`src/rtl/uart_bus_ctrl.sv`:
```
// UART bus-master sequencer: programs SCCR, polls SCSR, moves bytes between
// valid/ready streams and TDR/RDR, and buffers received bytes in a small FIFO.
//
// state  | meaning
// -------+----------------------------------------------------------
// IDLE   | bus idle, choose next access (config > poll)
// CFG_WR | write SCCR with rie=1 and baudsel
// POLL   | read SCSR, pick RX drain, TX write or back to idle
// RD_RDR | read RDR, push into FIFO unless the byte had a frame error
// WR_TDR | write tx_data into TDR, accept the stream byte
module uart_bus_ctrl #(
   parameter int RX_DEPTH = 4,
   parameter int CNT_W    = 3
) (
   input  logic             clk,
   input  logic             rstb,
   input  logic [1:0]       baudsel,
   input  logic             cfg_start,
   input  logic [7:0]       tx_data,
   input  logic             tx_valid,
   output logic             tx_ready,
   output logic [7:0]       rx_data,
   output logic             rx_valid,
   input  logic             rx_ready,
   output logic [CNT_W-1:0] rx_level,
   output logic             ovr_err,
   output logic             frm_err,
   input  logic             err_clr,
   input  logic             sciirq,
   output logic             scisel,
   output logic             rw,
   output logic [1:0]       addr,
   output logic [7:0]       dout,
   output logic             doe,
   input  logic [7:0]       din
);

   localparam int PTR_W = (RX_DEPTH > 1) ? $clog2(RX_DEPTH) : 1;

   typedef enum logic [2:0] {
      IDLE   = 3'd0,
      CFG_WR = 3'd1,
      POLL   = 3'd2,
      RD_RDR = 3'd3,
      WR_TDR = 3'd4
   } state_t;

   state_t state, state_nx;

   logic             run;
   logic             cfg_pend;
   logic             status_fe;
   logic             push, pop, fifo_full;
   logic [PTR_W-1:0] wr_ptr, rd_ptr;
   logic [7:0]       mem [RX_DEPTH];
   logic             unused_din;

   assign unused_din = ^din[5:2];

   assign fifo_full = (rx_level == CNT_W'(RX_DEPTH));
   assign rx_valid  = (rx_level != '0);
   assign pop       = rx_ready && rx_valid;
   assign push      = (state == RD_RDR) && !status_fe;
   assign rx_data   = mem[rd_ptr];

   // run holds off the first SCCR write for one cycle so reset outputs stay idle
   always_ff @(posedge clk or negedge rstb) begin
      if (!rstb) begin
         state <= CFG_WR;
         run   <= 1'b0;
      end else begin
         state <= state_nx;
         run   <= 1'b1;
      end
   end

   always_comb begin
      state_nx = state;
      scisel   = 1'b0;
      rw       = 1'b0;
      addr     = 2'b00;
      dout     = 8'h00;
      doe      = 1'b0;
      tx_ready = 1'b0;
      case (state)
         IDLE: begin
            if (cfg_pend)
               state_nx = CFG_WR;
            else if (sciirq || tx_valid)
               state_nx = POLL;
         end
         CFG_WR: begin
            if (run) begin
               scisel   = 1'b1;
               rw       = 1'b1;
               addr     = 2'b11;
               doe      = 1'b1;
               dout     = {1'b0, 1'b1, 4'b0000, baudsel};
               state_nx = IDLE;
            end
         end
         POLL: begin
            scisel = 1'b1;
            addr   = 2'b01;
            if (din[6] && !fifo_full)
               state_nx = RD_RDR;
            else if (din[7] && tx_valid)
               state_nx = WR_TDR;
            else
               state_nx = IDLE;
         end
         RD_RDR: begin
            scisel   = 1'b1;
            state_nx = IDLE;
         end
         WR_TDR: begin
            scisel   = 1'b1;
            rw       = 1'b1;
            doe      = 1'b1;
            dout     = tx_data;
            tx_ready = 1'b1;
            state_nx = IDLE;
         end
         default: state_nx = IDLE;
      endcase
   end

   always_ff @(posedge clk or negedge rstb) begin
      if (!rstb) begin
         cfg_pend  <= 1'b0;
         status_fe <= 1'b0;
         ovr_err   <= 1'b0;
         frm_err   <= 1'b0;
      end else begin
         if (cfg_start)
            cfg_pend <= 1'b1;
         else if (state == CFG_WR && run)
            cfg_pend <= 1'b0;

         if (state == POLL)
            status_fe <= din[0];

         // a new error seen in POLL outranks a simultaneous clear
         if (state == POLL && din[1])
            ovr_err <= 1'b1;
         else if (err_clr)
            ovr_err <= 1'b0;

         if (state == POLL && din[0])
            frm_err <= 1'b1;
         else if (err_clr)
            frm_err <= 1'b0;
      end
   end

   always_ff @(posedge clk or negedge rstb) begin
      if (!rstb) begin
         wr_ptr   <= '0;
         rd_ptr   <= '0;
         rx_level <= '0;
      end else begin
         if (push)
            wr_ptr <= wr_ptr + PTR_W'(1);
         if (pop)
            rd_ptr <= rd_ptr + PTR_W'(1);
         case ({push, pop})
            2'b10:   rx_level <= rx_level + CNT_W'(1);
            2'b01:   rx_level <= rx_level - CNT_W'(1);
            default: rx_level <= rx_level;
         endcase
      end
   end

   always_ff @(posedge clk) begin
      if (push)
         mem[wr_ptr] <= din;
   end

endmodule
```
`config.mk`:
```
export PLATFORM = ihp-sg13g2
export DESIGN_NAME = uart_bus_ctrl
export DESIGN_NICKNAME = d
export VERILOG_FILES = /design/src/rtl/uart_bus_ctrl.sv
export SDC_FILE = /design/constraint.sdc
export NUM_CORES = 1
export LEC_CHECK = 0
export ABC_AREA = 1
export BUFFER_PORTS_ARGS = -buffer_cell sg13g2_buf_4
export CAP_MARGIN = 20
export CORE_MARGIN = 17
export CORE_UTILIZATION = 35
export CTS_BUF_LIST = sg13g2_buf_4
export DETAILED_ROUTE_END_ITERATION = 8
export GPL_TIMING_DRIVEN = 0
export RECOVER_POWER = 100
export SLEW_MARGIN = 20
export SYNTH_ARGS = -nofsm -noshare
export SYNTH_HDL_FRONTEND = slang
export SYNTH_SLANG_ARGS = --single-unit
```
`constraint.sdc`:
```
create_clock -name clk -period 1.4 [get_ports clk]
set_input_delay 0.28 -clock clk [delete_from_list [all_inputs] [get_ports clk]]
set_output_delay 0.28 -clock clk [all_outputs]
set_load 0.05 [all_outputs]
```
==> out/metrics.yaml, run 1 <==
logic_synthesis:
  syn_inst: 262
  synth.distinct_cells: 25
  yosysWarnings: 1
  synthTopCellsByArea: "dfrbpq_1 55%, nand2_1 11%, o21ai_1 8.5%"
  synth_area_leader_cell: "dfrbpq_1"
  synth_area_per_cell_um2: 16.0
  yosys.area.top_type_share_pct: 55.0
  syn-cell-area_um2: 4180
  ys_seq_area_share_pct: 55.0
  ys_seq_elements: 47
setup_path:
  worst_ep_required_time_ns: 1.12
  arrival_ns: 1.04
  worstSetupPathType: "reg2out"
  r2r_setup_slack_ns: 0.10
  timing.rr.start: "state[1]$_DFFE_PN0P_"
  critPathLaunchType: "flip-flop"
  r2r-end: "mem[3][2]$_DFFE_PP_"
  critPathCaptureType: "primary output"
  path_max_fanout: 4
  r2r_cells: 7
detailed_routing:
  via_count: 1993
  drt-wirelength-per-cell_um: 23.7
  drt_iter0_drc: 114
  via_per_inst: 5.37
  ant_nets: 0
  dr.pass1.iters: 4
  wirelength_um: 8790
  drc: 0
sta:
  drv_fanout: 0
  period_needed_ns: 1.32
  fin_crit_sh_pct: 94.3
  finalSetupViolCount: 0
  rsz0062_at_grt: "true"
  skew_ns: 0.00370
  hold_viol: 0
  max_freq_ghz: 0.757
  slew_headroom_pct: 90.3
  drv_slew: 0
  tightest_slew_ns: 0.244
power_and_ir_drop:
  total_power_mw: 5.22
  powerDensity_nw_per_um2: 967
  ir_drop_uv: 13600
  leakage_nw: 412
grt:
  grt_max_degree: 9
  first_global_vias: 2104
  grt_pass1_wl_um: 13400
  antenna_found_initial: 0
  grt_usage_pct: 6.02
  grt-ovfl-total: 0
clocking:
  hold_buffers: 0
  cts_made_buffers: 9
  clk_pin_slew_ns: 0.04
  cts-root-buf: "buf_4"
  clock_sinks: 47
  cts_tree: "built"
  clock_latency_ns: 0.23
  htreeDepth: 3
  clock_path_buffers: 2
floorplan:
  die_w_um: 143
  die_area_um2: 20500
  coreArea_um2: 11500
  taps: 0
  initial_utilization_pct: 36.3
  die_h_um: 143
  rows: 28
  pin_count: 53
cells_and_area:
  fin_nets: 397
  syn2layout_area_growth_pct: 29.1
  post-route-util_pct: 46.8
  drive_above_1_share_pct: 21.8
  final_common_cell: "nand2_1"
  final_cell_mix: "63 x nand2_1, 46 x dfrbpq_1, 41 x buf_4, 39 x o21ai_1, 33 x tiehi"
  antennaDiodeCount: 0
min_path:
  whs_endpoint: "cfg_pend$_DFFE_PN0P_"
  hold_start: "cfg_start"
  holdPathStages: 2
  hp-class: "in2reg"
placed_design:
  port_buffers: 52
  hpwl_um: 6610
  gp_congestion: 0.477
job:
  maxCapViolations: 0
status:
  status: "complete, no violations"
-- power breakdown --
group | switching, mW | total (mW) | internal [mW]
clock network | 0.285 | 0.524 | 0.238
registers | 0.181 | 2.57 | 2.39
logic | 1.30 | 2.12 | 0.821
-- Yosys cell counts (all sizes together) --
cell type and n:
o21ai 39, nor2 10, nand3 8, a21oi 20, nand2b 2, xnor2 5
tiehi 1, nand2 67, inv 28, buf 14, dfrbpq 47, nor2b 7
nor4 1, a21o 2, nor3 3, a22oi 8
-- how the worst max path moves through the flow --
stage / startpoint / to / slack [ns] / cells after the start
final: state[0]$_DFFE_PN1P_ / dout[1] / 0.08 / 6
after global routing: rd_ptr[0]$_DFFE_PN0P_ / rx_data[0] / -0.02 / 7
after CTS: rd_ptr[0]$_DFFE_PN0P_ / rx_data[0] / 0.005 / 8
after detailed placement: rd_ptr[0]$_DFFE_PN0P_ / rx_data[0] / -0.25 / 8
after global placement: rd_ptr[0]$_DFFE_PN0P_ / rx_data[0] / 0.08 / 6
after floorplan: state[2]$_DFFE_PN0P_ / dout[2] / 0.03 / 4
-- per-stage QoR --
step / hold slack (ns) / std cells / cell area [um2] / setup slack (ns) / setup TNS [ns]
6_report: 0.208 / 371 / 5400 / 0.0794 / 0
5_1_grt: 0.190 / 371 / 5400 / -0.0156 / -0.0159
4_1_cts: 0.202 / 369 / 5550 / 0.00518 / 0
3_5_place_dp: 0.281 / 357 / 5260 / -0.249 / -1.26
3_3_place_gp: 0.278 / 346 / 5180 / 0.0793 / 0
2_1_floorplan: 0.267 / 294 / 4430 / 0.0268 / 0
-- metal layers --
metal | global-route usage, % | share of wire, % | wire [um] | vias up
Metal5 | 0 | 0 | 0 | -
Metal4 | 0.477 | 3.2 | 281 | 0
Metal3 | 10.1 | 47 | 4160 | 36
Metal2 | 14.0 | 49 | 4350 | 878
Metal1 | - | - | - | 1079
-- area by class of cell --
| type | count | area [um2] |
|---|---|---|
| clock inverters | 1 | 5.44 |
| repair buffers | 70 | 860 |
| multi-input cells | 172 | 1500 |
| tie cells | 33 | 240 |
| inverters | 28 | 178 |
| flip-flops and latches | 47 | 2300 |
| fillers | 720 | 6130 |
| plain buffers | 11 | 181 |
| clock buffers | 9 | 131 |
-- state kept, by name, indices dropped and copies added, names as in the netlist --
| name | flops |
|---|---|
| mem | 32 |
| ovr_err | 1 |
| status_fe | 1 |
| wr_ptr | 2 |
| rx_level | 3 |
| cfg_pend | 1 |
| state | 3 |
| frm_err | 1 |
| run | 1 |
| rd_ptr | 2 |
-- cells by family after synthesis --
kind of cell              share of synthesized area [%]
AOI/OAI and AO/OA                                  15.5
xor gates and xnor gates                           1.73
buffers and inverters                              9.19
DFF                                                55.0
other                                             0.173
and+or+nand+nor                                    18.4
-- repair_timing --
action                                  in CTS  in global routing
endpoints found under the setup margin       8                 17
setup buffers                                2                  5
pin swaps                                    1                  4
resized for setup                           23                  7
-- worst max-delay path, cell delays in order, from the launching register on --
cell and delay (ns):
dfrbpq_1 0.21, inv_2 0.07, nor3_2 0.14, buf_1 0.13
nand2_1 0.06, o21ai_1 0.05, buf_4 0.16
No activity file was read; power rests on OpenSTA's default activity.
==> inputs of run 2 (changes only) <==
- CTS_CLUSTER_DIAMETER: default -> 50
- PLACE_DENSITY: default -> 0.57
==> out/metrics.yaml, run 2 (synthesis gave the netlist of run 1 again) <==
clocking:
  clk_pin_slew_ns: 0.05
  clock_sinks: 47
  htreeDepth: 3
  cts_made_buffers: 9
  cts-root-buf: "buf_4"
  clock_path_buffers: 2
  hold_buffers: 0
  clock_latency_ns: 0.23
  cts_tree: "built"
cells_and_area:
  final_common_cell: "nand2_1"
  antennaDiodeCount: 0
  max_flop_register: "mem"
  fin_nets: 394
  final_cell_mix: "63 x nand2_1, 45 x buf_4, 45 x dfrbpq_1, 39 x o21ai_1, 33 x tiehi"
  post-route-cell-area_um2: 5380
  largestRegisters: "mem (32), rx_level (3), state (3)"
  drive_above_1_share_pct: 22.6
  nFillCells: 725
  largest_reg_flops: 32
  syn2layout_area_growth_pct: 28.6
  post-route-util_pct: 46.6
setup_path:
  critPathCaptureType: "primary output"
  crit_start: "rd_ptr[0]$_DFFE_PN0P_"
  r2r_cells: 7
  timing.rr.start: "state[1]$_DFFE_PN0P_"
  path_max_fanout: 8
  r2r_setup_slack_ns: 0.14
  critPathLaunchType: "flip-flop"
  crit_end: "rx_data[7]"
  r2r-end: "mem[3][7]$_DFFE_PP_"
  arrival_ns: 1.05
  worstSetupPathType: "reg2out"
  worst_ep_required_time_ns: 1.12
detailed_routing:
  ant_nets: 0
  via_count: 1965
  drc: 0
  drt-wirelength-per-cell_um: 24.0
  via_per_inst: 5.34
  drt_iter0_drc: 79
  wirelength_um: 8830
  dr.pass1.iters: 4
placed_design:
  gp_congestion: 0.454
  place_area_um2: 5260
  port_buffers: 52
  hpwl_um: 6780
sta:
  fin_crit_sh_pct: 94.9
  finalSetupViolCount: 0
  fin_tns_setup_ns: 0
  rsz0062_at_grt: "true"
  hold_viol: 0
  holdWs_ns: 0.200
  drv_slew: 0
  drv_fanout: 0
  slew_headroom_pct: 90.5
  period_needed_ns: 1.33
  skew_ns: 0.00434
  tightest_slew_ns: 0.237
  max_freq_ghz: 0.753
floorplan:
  die_w_um: 143
  initial_utilization_pct: 36.3
  pin_count: 53
  rows: 28
  coreArea_um2: 11500
  taps: 0
  die_area_um2: 20500
  die_h_um: 143
grt:
  grt_usage_pct: 6.15
  first_global_vias: 2062
  grt_pass1_wl_um: 13700
  antenna_found_initial: 0
  grt-ovfl-total: 0
  grt_max_degree: 9
status:
  status: "complete, no violations"
job:
  maxCapViolations: 0
power_and_ir_drop:
  p_switching_mw: 1.75
  power_frac_seq_pct: 49.5
  pwr-share-clk_pct: 10.1
  p_comb_share_pct: 40.4
  total_power_mw: 5.20
  leakage_nw: 410
  ir_drop_uv: 7830
  powerDensity_nw_per_um2: 967
  sw_frac_of_total_pct: 33.6
  intPower_mw: 3.46
min_path:
  hp-class: "in2reg"
==> run 2: worst max-delay path, stage by stage, from the launching register on <==
cell and delay, ns:
dfrbpq_2 0.21, buf_8 0.09, inv_8 0.04, buf_8 0.07, buf_8 0.08, nand2_1 0.05, a22oi_1 0.10, buf_2 0.17
==> run 2: cell type report <==
cell class              count  area, um2  share of cell area [%]
flip-flops and latches     47       2310                    42.9
multi-input cells         172       1500                    27.8
repair buffers             66        856                    15.9
tie cells                  33        240                    4.45
inverters                  28        174                    3.24
plain buffers              12        171                    3.17
clock buffers               9        131                    2.43
clock inverters             1       5.44                   0.101
==> run 2: power by group through the flow <==
stage / logic [mW] / clock network (mW) / registers, mW
after floorplan: 1.22 / 0 / 2.62
after CTS: 2.24 / 0.550 / 2.56
after global routing: 2.29 / 0.596 / 2.62
after global placement: 1.96 / 0 / 2.57
after detailed placement: 2.00 / 0 / 2.58
final: 2.10 / 0.527 / 2.58
==> run 2: through the flow <==
step,instances,worst slack (ns)
floorplan,294,0.0268
global placement,346,0.0390
detailed placement,357,-0.207
CTS,367,0.00370
global route,368,-0.0211
finish,368,0.0716
==> run 2: repair_timing <==
action,in CTS,in global routing
pin swaps,2,4
setup buffers,0,3
gates resized for setup,22,7
endpoints found under the setup margin,8,27
==> run 2: worst min-delay path by stage <==
stage / cells past startpoint / start / endpoint
after floorplan: 2 / mem[1][5]$_DFFE_PP_ / mem[1][5]$_DFFE_PP_
after global placement: 2 / mem[1][5]$_DFFE_PP_ / mem[1][5]$_DFFE_PP_
after detailed placement: 2 / mem[0][4]$_DFFE_PP_ / mem[0][4]$_DFFE_PP_
after CTS: 3 / tx_valid / state[2]$_DFFE_PN0P_
after global routing: 2 / err_clr / frm_err$_DFFE_PN0P_
final: 2 / err_clr / frm_err$_DFFE_PN0P_
==> run 2: routing by layer <==
layer	global-route usage [%]	wire length [um]	vias up
Metal2	15.2	4460	876
Metal3	9.99	4230	21
Metal5	0	0	-
Metal1	-	-	1068
Metal4	0	141	0
==> inputs of run 3 (changes only) <==
- CORE_ASPECT_RATIO: default -> 0.8
==> out/metrics.yaml, run 3 (synthesis gave the netlist of run 1 again) <==
cells_and_area:
  drive_above_1_share_pct: 23.8
  syn2layout_area_growth_pct: 30.7
  antennaDiodeCount: 0
  nFillCells: 716
  largestRegisters: "mem (32), rx_level (3), state (3)"
  largest_reg_flops: 32
  post-route-util_pct: 47.5
  final_cell_mix: "62 x nand2_1, 46 x dfrbpq_1, 44 x buf_4, 39 x o21ai_1, 33 x tiehi"
  final_common_cell: "nand2_1"
  fin_nets: 396
  max_flop_register: "mem"
  final_cells: 370
setup_path:
  slowest_delay_ns: 0.20
  worstSetupPathType: "reg2out"
  cp_cell_sequence: "buf_8, inv_8, buf_8, buf_16, nand2_2, a22oi_1, buf_8"
  worst_ep_required_time_ns: 1.12
  arrival_ns: 1.03
  critPathSlowestCell: "dfrbpq_2"
  critPathCaptureType: "primary output"
  critPathBufInv: 5
  critPathMostFrequentCell: "buf_8"
  path_delay_family: "buffers and inverters"
  critPathLaunchType: "flip-flop"
  path_max_fanout: 8
grt:
  grt_pass1_wl_um: 13400
  grt_usage_pct: 5.98
  grt_max_degree: 9
  metal3_usage_pct: 10.7
  grtUsagemetal4_pct: 0
  grtUsagemetal2_pct: 13.4
  antenna_found_initial: 0
  first_global_vias: 2050
  grt-ovfl-total: 0
  grt-busiest-layer: "Metal2"
floorplan:
  pin_count: 53
  rows: 25
  die_h_um: 132
  die_area_um2: 20600
  coreArea_um2: 11500
  taps: 0
  die_w_um: 156
  initial_utilization_pct: 36.3
status:
  status: "complete, no violations"
detailed_routing:
  via_count: 1941
  dr.pass1.iters: 4
  wirelength_um: 8720
  drt-wirelength-per-cell_um: 23.6
  drc: 0
  ant_nets: 0
  drt_iter0_drc: 99
  via_per_inst: 5.25
clocking:
  clock_sinks: 47
  clock_path_buffers: 2
  clock_latency_ns: 0.23
  clk_pin_slew_ns: 0.04
  cts_made_buffers: 9
  hold_buffers: 0
  cts_tree: "built"
  cts-root-buf: "buf_4"
  htreeDepth: 3
sta:
  finalSetupViolCount: 0
  drv_fanout: 0
  hold_viol: 0
  tightest_slew_ns: 0.240
  fin_crit_sh_pct: 93.3
  slew_headroom_pct: 90.4
  period_needed_ns: 1.31
  max_freq_ghz: 0.765
  drv_slew: 0
  setup_ws_ns: 0.0936
  skew_ns: 0.00496
  rsz0062_at_grt: "false"
power_and_ir_drop:
  powerDensity_nw_per_um2: 956
  ir_drop_uv: 14300
  leakage_nw: 408
min_path:
  hp-class: "in2reg"
placed_design:
  place_inst: 357
  gp_congestion: 0.481
  port_buffers: 52
  hpwl_um: 6790
  preCtsSetupSlack_ns: -0.225
job:
  maxCapViolations: 0
run 3: final timing paths:
kind                                  startpoint                 endpoint  slack, ns  cells past startpoint
max in group asynchronous                   rstb  rx_level[0]$_DFFE_PN0P_       0.51                      3
hold reg to reg              ovr_err$_DFFE_PN0P_      ovr_err$_DFFE_PN0P_       0.29                      2
min in group asynchronous                   rstb     state[2]$_DFFE_PN0P_       0.59                      2
hold / removal                          tx_valid     state[2]$_DFFE_PN0P_       0.21                      3
setup / recovery           rd_ptr[0]$_DFFE_PN0P_               rx_data[1]       0.09                      7
setup reg to reg            state[1]$_DFFE_PN0P_      mem[3][3]$_DFFE_PP_       0.13                      7
run 3: through the flow:
stage	hold WS [ns]	TNS (ns)	power [mW]	cell area [um2]
2_1_floorplan	0.267	0	3.85	4430
3_3_place_gp	0.277	0	4.52	5180
3_5_place_dp	0.282	-1.19	4.59	5260
4_1_cts	0.194	0	5.32	5520
5_1_grt	0.179	0	5.53	5470
6_report	0.207	0	5.23	5470
run 3: cell type report:
class	instances	area [um2]	area share, %
Timing Repair Buffer	67	862	15.8
Sequential cell	47	2300	42.1
Buffer	13	232	4.25
Inverter	28	176	3.22
Clock inverter	1	5.44	0.0995
Tie cell	33	240	4.38
Clock buffer	9	131	2.39
Multi-Input combinational cell	172	1520	27.8
run 3: timing repair:
action,4_1_cts,5_1_grt
endpoints found under the hold margin,0,0
pin swaps,1,5
setup buffers,0,4
cloned,0,0
resized for setup,21,15
endpoints found under the setup margin,8,17
run 3: routing by layer:
| layer | wire [um] | share of wire (%) |
|---|---|---|
| Metal2 | 4620 | 53 |
| Metal5 | 0 | 0 |
| Metal4 | 28 | 0.32 |
| Metal3 | 4070 | 47 |
run 3: worst reg2reg max path, stage delays in order, from the launching register on:
cell and delay, ns:
dfrbpq_1 0.24, nand2_2 0.10, nor2_2 0.15, nand3_1 0.13
buf_4 0.12, buf_1 0.10, buf_1 0.17, o21ai_1 0.13
run 3: report_power, final:
part,switching [mW],total [mW],internal (mW)
sequential,0.173,2.57,2.39
clock,0.288,0.527,0.238
combinational,1.30,2.14,0.841
total,1.76,5.23,3.47
